**src/rtl/ppa_seq_pkg.sv**
```systemverilog
// Shared definitions for the nibble-serial wide-adder sequencer.
package ppa_seq_pkg;

    localparam int NIB_W = 4;

    typedef enum logic [1:0] {
        IDLE,
        RUN,
        RESP
    } ppa_seq_state_t;

    // Index width that stays at least one bit wide for a single requester.
    function automatic int id_width(input int n);
        return (n > 1) ? $clog2(n) : 1;
    endfunction

endpackage

```
**src/rtl/adder.sv**
```systemverilog
// 4-bit parallel-prefix adder slice (Kogge-Stone style carry tree with carry-in).
module adder (
    input  logic [3:0] a,
    input  logic [3:0] b,
    input  logic       cin,
    output logic [3:0] sum,
    output logic       cout
);

    logic [3:0] g;
    logic [3:0] p;
    logic       g0c;
    logic       g1_l1;
    logic       g2_l1;
    logic       p2_l1;
    logic       g3_l1;
    logic       p3_l1;
    logic [4:1] c;

    assign g = a & b;
    assign p = a ^ b;

    // Carry-in folded into bit 0 so the tree treats it as a generate.
    assign g0c   = g[0] | (p[0] & cin);
    assign g1_l1 = g[1] | (p[1] & g0c);
    assign g2_l1 = g[2] | (p[2] & g[1]);
    assign p2_l1 = p[2] & p[1];
    assign g3_l1 = g[3] | (p[3] & g[2]);
    assign p3_l1 = p[3] & p[2];

    assign c[1] = g0c;
    assign c[2] = g1_l1;
    assign c[3] = g2_l1 | (p2_l1 & g0c);
    assign c[4] = g3_l1 | (p3_l1 & g1_l1);

    assign sum  = p ^ {c[3:1], cin};
    assign cout = c[4];

endmodule

```
**src/rtl/ppa_rr_arb.sv**
```systemverilog
// NREQ-way round-robin arbiter: first requester at or above ptr (wrapping) wins.
module ppa_rr_arb #(
    parameter int NREQ = 2,
    parameter int ID_W = 1
) (
    input  logic [NREQ-1:0] req,
    input  logic [ID_W-1:0] ptr,
    input  logic            en,
    output logic [NREQ-1:0] grant,
    output logic [ID_W-1:0] idx
);

    logic found;

    function automatic int wrap(input int base, input int step);
        return (base + step) % NREQ;
    endfunction

    always_comb begin
        grant = '0;
        idx   = '0;
        found = 1'b0;
        for (int k = 0; k < NREQ; k++) begin
            if (en && !found && req[wrap(int'(ptr), k)]) begin
                grant[wrap(int'(ptr), k)] = 1'b1;
                idx                       = ID_W'(wrap(int'(ptr), k));
                found                     = 1'b1;
            end
        end
    end

endmodule

```
**src/rtl/ppa_seq_adder.sv**
```systemverilog
// Nibble-serial wide adder shared by NREQ requesters through one 4-bit slice.
// Optional signed-overflow output rsp_ovf is built when PPA_SEQ_OVF_EN is defined.
module ppa_seq_adder
    import ppa_seq_pkg::*;
#(
    parameter int WIDTH = 16,
    parameter int NREQ  = 2,
    localparam int ID_W = id_width(NREQ)
) (
    input  logic                  clk,
    input  logic                  rst_n,
    input  logic [NREQ-1:0]       req_valid,
    output logic [NREQ-1:0]       req_ready,
    input  logic [NREQ*WIDTH-1:0] req_a,
    input  logic [NREQ*WIDTH-1:0] req_b,
    input  logic [NREQ-1:0]       req_cin,
    output logic                  rsp_valid,
    input  logic                  rsp_ready,
    output logic [ID_W-1:0]       rsp_id,
    output logic [WIDTH-1:0]      rsp_sum,
`ifdef PPA_SEQ_OVF_EN
    output logic                  rsp_ovf,
`endif
    output logic                  rsp_cout
);

    localparam int NNIB      = WIDTH / NIB_W;
    localparam int NIB_CNT_W = (NNIB > 1) ? $clog2(NNIB) : 1;
    localparam logic [NIB_CNT_W-1:0] LAST_NIB = NIB_CNT_W'(NNIB - 1);
    localparam logic [ID_W-1:0]      LAST_ID  = ID_W'(NREQ - 1);

    ppa_seq_state_t state_q;
    ppa_seq_state_t state_d;

    logic [ID_W-1:0]      rr_q;
    logic [ID_W-1:0]      id_q;
    logic [ID_W-1:0]      grant_idx;
    logic [NREQ-1:0]      grant;
    logic                 arb_en;
    logic                 accept;
    logic                 last_step;
    logic [WIDTH-1:0]     a_q;
    logic [WIDTH-1:0]     b_q;
    logic [WIDTH-1:0]     result_q;
    logic                 carry_q;
    logic [NIB_CNT_W-1:0] nib_q;
    logic [NIB_W-1:0]     slice_a;
    logic [NIB_W-1:0]     slice_b;
    logic [NIB_W-1:0]     slice_sum;
    logic                 slice_cout;

    ppa_rr_arb #(
        .NREQ (NREQ),
        .ID_W (ID_W)
    ) u_arb (
        .req   (req_valid),
        .ptr   (rr_q),
        .en    (arb_en),
        .grant (grant),
        .idx   (grant_idx)
    );

    assign slice_a = a_q[nib_q*NIB_W +: NIB_W];
    assign slice_b = b_q[nib_q*NIB_W +: NIB_W];

    adder u_adder (
        .a    (slice_a),
        .b    (slice_b),
        .cin  (carry_q),
        .sum  (slice_sum),
        .cout (slice_cout)
    );

    assign req_ready = grant;
    assign accept    = |grant;
    assign last_step = (state_q == RUN) && (nib_q == LAST_NIB);

    always_comb begin
        // NOTE: every output of this block gets a default first, so no path can leave a latch.
        state_d   = state_q;
        arb_en    = 1'b0;
        rsp_valid = 1'b0;
        case (state_q)
            IDLE: begin
                // Gated by rst_n so req_ready reads 0 for the whole reset pulse.
                arb_en = rst_n;
                if (accept) state_d = RUN;
            end
            RUN: begin
                if (last_step) state_d = RESP;
            end
            RESP: begin
                rsp_valid = 1'b1;
                if (rsp_ready) state_d = IDLE;
            end
            default: state_d = IDLE;
        endcase
    end

    // NOTE: the operand and result registers are reset too, so every rsp_* field reads 0 after reset.
    always_ff @(posedge clk or negedge rst_n) begin
        if (!rst_n) begin
            state_q  <= IDLE;
            rr_q     <= '0;
            id_q     <= '0;
            a_q      <= '0;
            b_q      <= '0;
            result_q <= '0;
            carry_q  <= 1'b0;
            nib_q    <= '0;
        end else begin
            // NOTE: non-blocking assignments here, so every register samples pre-edge values.
            state_q <= state_d;
            if (accept) begin
                a_q     <= req_a[grant_idx*WIDTH +: WIDTH];
                b_q     <= req_b[grant_idx*WIDTH +: WIDTH];
                id_q    <= grant_idx;
                carry_q <= req_cin[grant_idx];
                nib_q   <= '0;
                rr_q    <= (grant_idx == LAST_ID) ? '0 : grant_idx + 1'b1;
            end else if (state_q == RUN) begin
                result_q[nib_q*NIB_W +: NIB_W] <= slice_sum;
                carry_q                        <= slice_cout;
                nib_q                          <= last_step ? '0 : nib_q + 1'b1;
            end
        end
    end

`ifdef PPA_SEQ_OVF_EN
    logic ovf_q;

    // Carry into the sign bit is recovered from A, B and the sum bit, then XORed with cout.
    always_ff @(posedge clk or negedge rst_n) begin
        if (!rst_n) begin
            ovf_q <= 1'b0;
        end else if (last_step) begin
            ovf_q <= a_q[WIDTH-1] ^ b_q[WIDTH-1] ^ slice_sum[NIB_W-1] ^ slice_cout;
        end
    end

    assign rsp_ovf = ovf_q;
`endif

    assign rsp_id   = id_q;
    assign rsp_sum  = result_q;
    assign rsp_cout = carry_q;

endmodule

```
**config.mk**
```make
export PLATFORM = ihp-sg13g2
export DESIGN_NAME = ppa_seq_adder
export DESIGN_NICKNAME = d
export VERILOG_FILES = /design/src/rtl/ppa_seq_pkg.sv /design/src/rtl/adder.sv /design/src/rtl/ppa_rr_arb.sv /design/src/rtl/ppa_seq_adder.sv
export SDC_FILE = /design/constraint.sdc
export NUM_CORES = 1
export LEC_CHECK = 0
export ABC_AREA = 1
export BUFFER_PORTS_ARGS = -buffer_cell sg13g2_buf_2
export CAP_MARGIN = 20
export CORE_MARGIN = 20
export CORE_UTILIZATION = 55
export CTS_CLUSTER_DIAMETER = 30
export DETAILED_ROUTE_END_ITERATION = 8
export PLACE_DENSITY = 0.95
export SLEW_MARGIN = 10
export SYNTH_ARGS = -nofsm -noshare
export SYNTH_HDL_FRONTEND = slang
export SYNTH_SLANG_ARGS = --single-unit
```
**constraint.sdc**
```tcl
create_clock -name clk -period 2.6 [get_ports clk]
set_clock_uncertainty 0.15 [all_clocks]
set_input_delay 0.52 -clock clk [delete_from_list [all_inputs] [get_ports clk]]
set_output_delay 0.52 -clock clk [all_outputs]
set_load 0.005 [all_outputs]
```
# --- After elaboration in Yosys (flattened, before gate mapping) ---
# Cells that the tools add are included.
totals:
  reg_bits: 55
  in_bits: 71
  output_inout_bits: 21
  elab_cells: 90
classes:
  add_sub_neg: 4
  order_cmp: 5
  n_eq_ne: 6
  shifts: 6
  mux: 29
  bitwise_logic: 20
  reduce_logical: 12
ops:
  columns: ["op", "n"]
  rows:
  - ["32-bit by 6-bit indexed part select with 16-bit output", 2]
  - ["4-bit negator with 34-bit output", 1]
  - ["4-bit by 34-bit variable shift with 16-bit output, first input constant", 1]
  - ["4-bit by 34-bit indexed part select with 16-bit output", 1]
  - ["16-bit by 5-bit indexed part select with 4-bit output", 2]
  - ["1-bit two-way mux", 17]
  - ["16-bit bitwise mux", 1]
  - ["2-bit two-way mux", 8]
  - ["1-bit AND", 8]
  - ["4-bit XOR", 2]
  - ["1-bit logical AND", 6]
  - ["2-bit inequality test, second input constant", 3]
  - ["1-bit OR", 6]
  - ["2-bit one-hot mux with 3 select lines", 1]
  - ["4-bit AND", 1]
  - ["2-bit equality test, second input constant", 2]
  - ["1-bit by 2-bit less-than comparator with 1-bit output, second input constant", 2]
  - ["2-bit by 3-bit less-than comparator with 1-bit output, second input constant", 1]
  - ["3-bit AND reduction", 1]
  - ["1-bit adder, second input constant", 2]
  - ["2-bit by 1-bit adder with 2-bit output, second input constant", 1]
  - ["1-bit demux with 1-bit select", 2]
  - ["2-bit by 1-bit equality test with 1-bit output, second input constant", 1]
  - ["2-bit by 1-bit greater-or-equal comparator with 1-bit output, second input constant", 1]
  - ["9 further kinds", 9]

# --- Logic depth before layout (Yosys ltp) ---
# Gate-level depths: netlist (run 1).
logic_depth:
  depth_word: 11
  mapped_depth: 15
  mapped_depth_nobuf: 15

# --- Cells and area by module ---
# Synthesis (run 1) repeated with hierarchy kept, for this count alone.
unflattened:
  hier_cells: 352
  hier_area_um2: 5297.6
modules_own_cells:
  columns: ["mod", "instances", "cells_per_inst", "area_per_inst_um2", "seq_area_each_um2"]
  rows:
  - ["ppa_seq_adder", 1, 319, 4971.0, 2694.4]
  - ["adder", 1, 24, 239.5, 0.0]
  - ["ppa_rr_arb", 1, 9, 87.1, 0.0]

# --- Worst setup path after synthesis (run 1) ---
# Ideal clock, no wire load.
synth_timing:
  kind: "input to output"
  start: "input rst_n"
  end: "output req_ready[1]"
  t_arrival_ps: 1073
  required_ps: 1930
  slack_ps: 857
  stages: 5
  path_buffers: 3
  path_cell_list: "nand3_1 nor2_1 buf_1 buf_1 buf_1"
synth_between:
  elab_chain_cells: 7
synth_rtl:
  columns: ["item", "line", "text"]
  rows:
  - ["start: declaration", "ppa_seq_adder.sv:11", "input logic rst_n,"]
  - ["1-bit two-way mux *", "ppa_seq_adder.sv:83", "case (state_q)"]
  - ["1-bit logical AND", "ppa_rr_arb.sv:24", "if (en && !found && req[wrap(int'(ptr), k)]) begin"]
  - ["1-bit two-way mux", "ppa_rr_arb.sv:24", null]
  - ["1-bit logical NOT", "ppa_rr_arb.sv:24", null]
  - ["1-bit logical AND (2 in series)", "ppa_rr_arb.sv:24", null]
  - ["2-bit two-way mux *", "ppa_rr_arb.sv:24", null]
  - ["end: declaration", "ppa_seq_adder.sv:13", "output logic [NREQ-1:0] req_ready,"]
# Mark *: on every way between the ends. The rest lies on a longest branch, timed or not.

# --- Worst setup path after layout (run 1) ---
layout_timing:
  start: "register nib_q[0]"
  end: "register result_q[11], in the netlist rsp_sum[11]"
layout_between:
  elab_chain_cells: 9
layout_rtl:
  columns: ["item", "line", "text"]
  rows:
  - ["start: declaration", "ppa_seq_adder.sv:46", "logic [NIB_CNT_W-1:0] nib_q;"]
  - ["start signal: assignment", "ppa_seq_adder.sv:124", "nib_q <= last_step ? '0 : nib_q + 1'b1;"]
  - ["16-bit by 5-bit indexed part select with 4-bit output (on tied branches)", "ppa_seq_adder.sv:63, ppa_seq_adder.sv:64", null]
  - ["4-bit XOR", "adder.sv:21", "assign p = a ^ b;"]
  - ["1-bit AND", "adder.sv:24", "assign g0c = g[0] | (p[0] & cin);"]
  - ["1-bit OR", "adder.sv:24", null]
  - ["1-bit AND (on tied branches)", "adder.sv:25, adder.sv:33", null]
  - ["1-bit OR (on tied branches)", "adder.sv:25, adder.sv:33", null]
  - ["4-bit XOR", "adder.sv:36", "assign sum = p ^ {c[3:1], cin};"]
  - ["4-bit by 34-bit indexed part select with 16-bit output", "ppa_seq_adder.sv:122", "result_q[nib_q*NIB_W +: NIB_W] <= slice_sum;"]
  - ["16-bit bitwise mux *", "ppa_seq_adder.sv:122", null]
  - ["end signal: indexed assignment", "ppa_seq_adder.sv:122", null]
  - ["end: declaration", "ppa_seq_adder.sv:44", "logic [WIDTH-1:0] result_q;"]
# Marks and branches as above.
# A chain may end at the register's enable or synchronous reset.

==> results.md, run 1 <==
- Period minus WS final: 1.93 ns
- Grt Metal3 use: 12.6%
- Clock buffer depth: 2
- Distinct cells, synth: 23
- Floorplan die height: 134 um
- Worst setup slack after placement: 0.557 ns
- Via count of the routed design: 2449
- Antenna viol nets, final: 0
- RSZ-0062 raised after global routing: no
- Via count normalized by instance count: 5.96
- Type of the worst setup path: flop to flop
- Largest net degree at the start of global routing: 9
- Max-fanout violation count: 0
- Row count: 24
- Data required, critical path: 2.56 ns
- Share of synthesized area occupied by flip-flops and latches: 55.7%
- Crit-path max FO: 7
- Count of placed standard cells including taps: 401
- Class of the most critical hold timing path: flop to flop
- Post-synthesis register bit count: 55
- Commonest cells after routing, fill and taps aside: buf_2, dfrbpq_1, inv_1
- Worst Setup End Kind: flop
- Ant diodes: 0
- Resized Gates After CTS: 0
- Horizontal extent of the die: 134 um
- Global-route usage over all layers: 8.48%
- Leakage dissipation: 201 nW
- Placer Congestion: 0.566
- Kind of cell adding the most delay to the critical path: simple AND/OR/NAND/NOR gates
- Startpoint of the most critical register-to-register path: nib_q[0]
- CP cell instances: buf_1 > nor2_2 > buf_1 > nand2_1 > nand2_1 > nor2_2 > nor2_1 > a21oi_2 > o21ai_1 > nand2_1 > nand2_2 > xnor2_1 > a21oi_1
- Final count of hold timing violations: 0
- Core Area: 8490 um2
- Dominant cell type by count on the critical path: nand2_1
- Post-route setup TNS: 0 ns
- Synthesis-to-finish area growth: 20.5%
- Worst hold slack across all endpoints: 0.152 ns
- Maximum clock frequency: 0.518 GHz
- Fill cells: 410
- TritonCTS clock tree: built
- Synthesized area per cell: 16.2 um2
- Final setup fails: 0
- Worst min-delay path startpoint: b_q[1]
- Clock slew at the register clock pins of the worst setup and hold paths: 0.05 ns
- CTS HTree Levels: 3
- DRT Wirelength: 10700 um
- Result of the run: complete, no violations
- GR Util Metal4: 0.375%
- Largest stage delay, worst path: 0.23 ns
- PnR worst setup slack: 0.669 ns
- Number of tap instances: 0
- Hold-fix buffers at CTS: 0
- Max Transition Viols Final: 0
- Power per standard cell area: 582 nW/um2
- Start point of the critical path: nib_q[0]
- Commonest non-fill, non-tap cell in the layout: buf_2
- CTS buffer count: 9
- Peak supply drop: 5630 uV
- Metal2 layer usage reported by global route: 22.3%
- Number of warnings reported in the yosys synthesis log: 1
- Number of global-route vias before repair: 2505
- Worst Path Buf+Inv: 2
- Global route hottest layer: Metal2
- Post-route total power: 0.00340 W
- DRT iter0 DRCs: 155
- # Post-CTS Setup Buffers: 0
- Ys flop type: dfrbpq_1
- Fin nets: 483
- Gate Count Post-Synth: 298
- I/O pin total: 92
- Initial DRT Pass Iterations: 4
- Clock root cell: buf_4
- Area enclosed by the die boundary: 17900 um2
- Post-DP HPWL: 8840 um
- Max-cap violations: 0
- DRC violation count after routing: 0
- Share of post-route cells with drive strength above 1: 26.3%
- Slowest library cell on the worst path: dfrbpq_1
- Ratio of final minimum period to clock period: 74.3%
- Filler-free cell count of the finished design: 411
- First-pass GRT wire length: 16600 um
- Worst setup SP type: flop
- Netlist Area Pre-Place: 4840 um2
- Clock Latency Late Sink: 0.23 ns
- Port Buf Inserts: 91
- Net count of the mapped netlist: 369
- Least-Margin Pin Slew: 0.324 ns
- Antenna violations before repair: 0
- CTS sink cnt: 55
- Remaining max-slew budget at the tightest pin: 87.1%
- Routed wirelength normalized by instance count: 26.1 um
- Total global routing overflow: 0
- Critical path data arrival time: 1.89 ns
- Starting utilization of the core area: 57.0%
tightest hold or removal path, stage by stage, from the launching register on:
cell	delay [ns]
dfrbpq_1	0.18
inv_1	0.04
o21ai_1	0.05
through the flow:
stage                     area (um2)  util, %
after CTS                       5830     68.7
after floorplan                 4840        -
after global routing            5830     68.7
after global placement          5700     67.1
after detailed placement        5700     67.1
final                           5830     68.7
synthesized netlist by cell type (all sizes together) (4+ instances only):
master / count / area share, %
a21oi: 17 / 3.3
a22oi: 36 / 8.1
buf: 15 / 3.4
dfrbpq: 55 / 56
inv: 45 / 5.1
mux2: 4 / 1.5
nand2: 31 / 5.0
nand3: 9 / 1.7
nor2: 28 / 4.4
o21ai: 41 / 7.7
xnor2: 4 / 1.2
worst paths after layout:
| check | to | depth (start not counted) | slack [ns] |
|---|---|---|---|
| worst min-delay path | b_q[1] | 2 | 0.15 |
| max in group asynchronous | b_q[7] | 4 | 1.20 |
| worst min register to register | b_q[1] | 2 | 0.15 |
| worst max register to register | rsp_sum[11] | 13 | 0.67 |
| worst max-delay path | rsp_sum[11] | 13 | 0.67 |
| min in group asynchronous | a_q[12] | 1 | 0.35 |
flip-flops by register name, indices dropped and copies added, names as in the netlist:
signal,cells
state_q,2
rsp_cout,1
rr_q,1
a_q,16
nib_q,2
rsp_id,1
rsp_sum,16
b_q,16
final cells by class:
type	instances	area (um2)	area share [%]
timing repair buffer	118	1020	17.5
multi-input combinational	183	1740	29.8
sequential	55	2690	46.2
inverter	45	245	4.20
clock buffer	9	131	2.24
clock inverter	1	5.44	0.0933
layer usage:
| metal | vias to the layer above | wire (um) | share of wire, % |
|---|---|---|---|
| Metal1 | 1276 | - | - |
| Metal2 | 1091 | 5610 | 52 |
| Metal3 | 82 | 4440 | 41 |
| Metal4 | 0 | 672 | 6.3 |
| Metal5 | - | 0 | 0 |
power by group:
| group | internal (W) | switching [W] |
|---|---|---|
| Sequential | 0.00172 | 0.000146 |
| Combinational | 0.000490 | 0.000748 |
| Clock | 0.000129 | 0.000163 |
cells by family after synthesis:
| logic type | count (synthesis) | share of synthesized area [%] |
|---|---|---|
| muxes | 4 | 1.50 |
| AOI/OAI and AO/OA | 98 | 20.2 |
| DFF | 55 | 55.7 |
| and+or+nand+nor | 75 | 12.4 |
| buffers and inverters | 60 | 8.44 |
| xor gates and xnor gates | 6 | 1.80 |
No activity file was read; power rests on OpenSTA's default activity.
==> run 2, diff against run 1 <==
- ABC_AREA: 1 -> 0
- CORE_UTILIZATION: 55 -> 47
- PLACE_DENSITY: 0.95 -> 0.87
- clock period: 2.6 -> 1.7 ns (I/O delays scaled with it)
==> run 2 against run 1 <==
Final cell count fell by 10%. Die area rose by 13%. Largest cell class unchanged. Area after synthesis rose by 1.6%. Sequential share of layout area fell by 0.69 points. Setup slack got worse by 0.58 ns. Clock power rose by 57%. Synthesized cell count fell by 14%. Clock-buffer cell count did not move. First-iteration DRC count fell by 2.6%. Flip-flop and latch count did not move. Core utilization fell by 9.5 points. Critical path depth fell by 6.
==> results.md, run 2 <==
- Clock slew at the register clock pins of the worst setup and hold paths: 0.05 ns (about the same)
- Number of tap instances: 0 (unchanged)
- Dominant cell type by count on the critical path: o21ai_1 (was nand2_1)
- Core Area: 10000 um2 (was 8490 um2)
- Worst setup slack after placement: 0.116 ns (was 0.557 ns)
- Worst setup SP type: flop (unchanged)
- Netlist Area Pre-Place: 4920 um2 (was 4840 um2)
- Total global routing overflow: 0 (unchanged)
- Type of the worst setup path: flop to flop (unchanged)
- I/O pin total: 92 (unchanged)
- Distinct cells, synth: 28 (was 23)
- Least-Margin Pin Slew: 0.337 ns (was 0.324 ns)
- Clock root cell: buf_4 (unchanged)
- Resized Gates After CTS: 0 (unchanged)
- Post-route setup TNS: 0 ns (unchanged)
- Critical path data arrival time: 1.59 ns (was 1.89 ns)
- Share of post-route cells with drive strength above 1: 29.5% (was 26.3%)
- DRT iter0 DRCs: 151 (was 155)
- Post-synthesis register bit count: 55 (unchanged)
- CP cell instances: buf_8 > mux4_1 > and2_1 > a21o_1 > o21ai_1 > xnor2_1 > o21ai_1 (was buf_1 > nor2_2 > buf_1 > nand2_1 > nand2_1 > nor2_2 > nor2_1 > a21oi_2 > o21ai_1 > nand2_1 > nand2_2 > xnor2_1 > a21oi_1)
- Fill cells: 541 (was 410)
- Final setup fails: 0 (unchanged)
- Number of global-route vias before repair: 2364 (was 2505)
- Peak supply drop: 9220 uV (was 5630 uV)
- Max Transition Viols Final: 0 (unchanged)
- Area share of the largest cell type after synthesis: 54.8% (was 55.7%)
- Uppermost layer routed: Metal5 (was Metal4)
- Ys flop type: dfrbpq_1 (unchanged)
- Routed wirelength normalized by instance count: 28.8 um (was 26.1 um)
- Most common cell in the synthesized netlist: dfrbpq_1 (unchanged)
- Post-synth top area cell: dfrbpq_1 (unchanged)
- Horizontal extent of the die: 142 um (was 134 um)
- Class of the most critical hold timing path: primary input to flop (was flop to flop)
- Post-DP HPWL: 8690 um (was 8840 um)
- Share of synthesized area occupied by flip-flops and latches: 54.8% (was 55.7%)
- Net count of the mapped netlist: 328 (was 369)
- Remaining max-slew budget at the tightest pin: 86.6% (was 87.1%)
- Via count of the routed design: 2251 (was 2449)
- Routed length on Metal3: 4790 um (was 4440 um)
- Largest net degree at the start of global routing: 9 (unchanged)
- Global-route usage over all layers: 7.32% (was 8.48%)
- First-pass GRT wire length: 15900 um (was 16600 um)
- Maximum clock frequency: 0.620 GHz (was 0.518 GHz)
- Row count: 26 (was 24)
- Worst Setup End Kind: flop (unchanged)
- CTS buffer count: 9 (unchanged)
- Via count normalized by instance count: 6.10 (was 5.96)
- Synthesis-to-finish area growth: 20.4% (was 20.5%)
- Ratio of final minimum period to clock period: 94.9% (was 74.3%)
- DRT Wirelength: 10600 um (was 10700 um)
- Commonest cells after routing, fill and taps aside: buf_2, dfrbpq_1, o21ai_1 (was buf_2, dfrbpq_1, inv_1)
- WL Metal4: 418 um (was 672 um)
- CTS sink cnt: 55 (unchanged)
- PnR worst setup slack: 0.0862 ns (was 0.669 ns)
- Most common library cells after synthesis: dfrbpq_1, o21ai_1, inv_1 (was dfrbpq_1, inv_1, o21ai_1)
- Number of warnings reported in the yosys synthesis log: 1 (unchanged)
- Area enclosed by the die boundary: 20200 um2 (was 17900 um2)
- Commonest non-fill, non-tap cell in the layout: buf_2 (unchanged)
- Period minus WS final: 1.61 ns (was 1.93 ns)
- Result of the run: complete, no violations (unchanged)
- Slowest library cell on the worst path: mux4_1 (was dfrbpq_1)
- Final count of hold timing violations: 0 (unchanged)
- Clock buffer depth: 2 (unchanged)
- Largest stage delay, worst path: 0.28 ns (was 0.23 ns)
- Synthesized area per cell: 19.1 um2 (was 16.2 um2)
- DRC violation count after routing: 0 (unchanged)
- Power per standard cell area: 924 nW/um2 (was 582 nW/um2)
- Crit-path max FO: 8 (was 7)
- Max-cap violations: 0 (unchanged)
- TritonCTS clock tree: built (unchanged)
- Data required, critical path: 1.67 ns (was 2.56 ns)
- Port Buf Inserts: 91 (unchanged)
- Placer Congestion: 0.567 (was 0.566)
- # Post-CTS Setup Buffers: 0 (unchanged)
- Max-fanout violation count: 0 (unchanged)
- Routed length on Metal2: 5400 um (was 5610 um)
- Gate Count Post-Synth: 257 (was 298)
- Antenna violations before repair: 0 (unchanged)
- Ant diodes: 0 (unchanged)
- Dominant cells by area after synthesis: dfrbpq_1, a22oi_1, o21ai_1, mux4_1, mux2_1 (was dfrbpq_1, a22oi_1, o21ai_1, inv_1, nand2_1)
- CTS HTree Levels: 3 (unchanged)
- Clock Latency Late Sink: 0.24 ns (was 0.23 ns)
- Fin nets: 441 (was 483)
- Starting utilization of the core area: 49.2% (was 57.0%)
- Floorplan die height: 142 um (was 134 um)
- Initial DRT Pass Iterations: 4 (unchanged)
- Leakage dissipation: 288 nW (was 201 nW)
- Hold-fix buffers at CTS: 0 (unchanged)
- RSZ-0062 raised after global routing: no (unchanged)
- Antenna viol nets, final: 0 (unchanged)
[run 2: cell count changes after synthesis, sizes merged, moves of 5 or more]
cell	delta
nand2	-23
mux2	+9
mux4	+8
a21oi	-13
inv	-11
nand3	-7
or2	+5
nor2	-19
[run 2: critical path: cells and delay by family (launching register included)]
kind,cells,cell delay [ns]
buf+inv,1,0.14
mux,1,0.28
simple gates,1,0.11
compound gates,3,0.36
xor+xnor,1,0.20
flops,1,0.26
[run 2: layout make-up]
cell class	count	area [um2]	area share (%)
inverter	34	185	3.13
timing repair buffer	121	1080	18.3
sequential	55	2690	45.5
clock buffer	9	131	2.21
clock inverter	1	5.44	0.0919
multi-input combinational	149	1820	30.8
[run 2: path summary, 6_finish.rpt]
check / start / end / slack, ns / cells past startpoint
min in group asynchronous: rst_n / state_q[1] / 0.32 / 2
min: rsp_ready / state_q[1] / 0.14 / 3
max reg2reg: nib_q[1] / rsp_sum[15] / 0.09 / 7
max: nib_q[1] / rsp_sum[15] / 0.09 / 7
max in group asynchronous: rst_n / b_q[7] / 0.52 / 4
min reg2reg: rsp_sum[3] / rsp_sum[3] / 0.14 / 2
[run 2: power breakdown]
| part | switching, W | internal, W | total (W) |
|---|---|---|---|
| sequential | 0.000266 | 0.00265 | 0.00291 |
| clock | 0.000260 | 0.000197 | 0.000457 |
| combinational | 0.00104 | 0.00106 | 0.00210 |
| total | 0.00157 | 0.00390 | 0.00547 |
[run 2: cell families (layout without fill, tap and decap cells)]
| family | count (synthesis) | after routing | synth area share [%] |
|---|---|---|---|
| compound gates | 76 | 76 | 15.5 |
| xor+xnor | 10 | 10 | 2.95 |
| buf+inv | 53 | 165 | 8.12 |
| flops | 55 | 55 | 54.8 |
| mux | 21 | 21 | 11.0 |
| simple gates | 42 | 42 | 7.64 |
[run 2: per-stage QoR]
step | hold WS, ns | power [W] | instances | utilization, % | cell area [um2]
5_1_grt | 0.111 | 0.00576 | 369 | 59.2 | 5920
2_1_floorplan | 0.120 | 0.00442 | 257 | - | 4920
3_5_place_dp | 0.127 | 0.00503 | 359 | 57.8 | 5780
3_3_place_gp | 0.121 | 0.00491 | 357 | 57.7 | 5770
4_1_cts | 0.127 | 0.00549 | 369 | 59.2 | 5920
6_report | 0.135 | 0.00547 | 369 | 59.2 | 5920
[run 2: routing by layer]
layer / track usage, % / vias to the layer above
Metal5: 0 / -
Metal4: 0.351 / 2
Metal3: 11.6 / 68
Metal2: 18.2 / 1006
Metal1: - / 1175
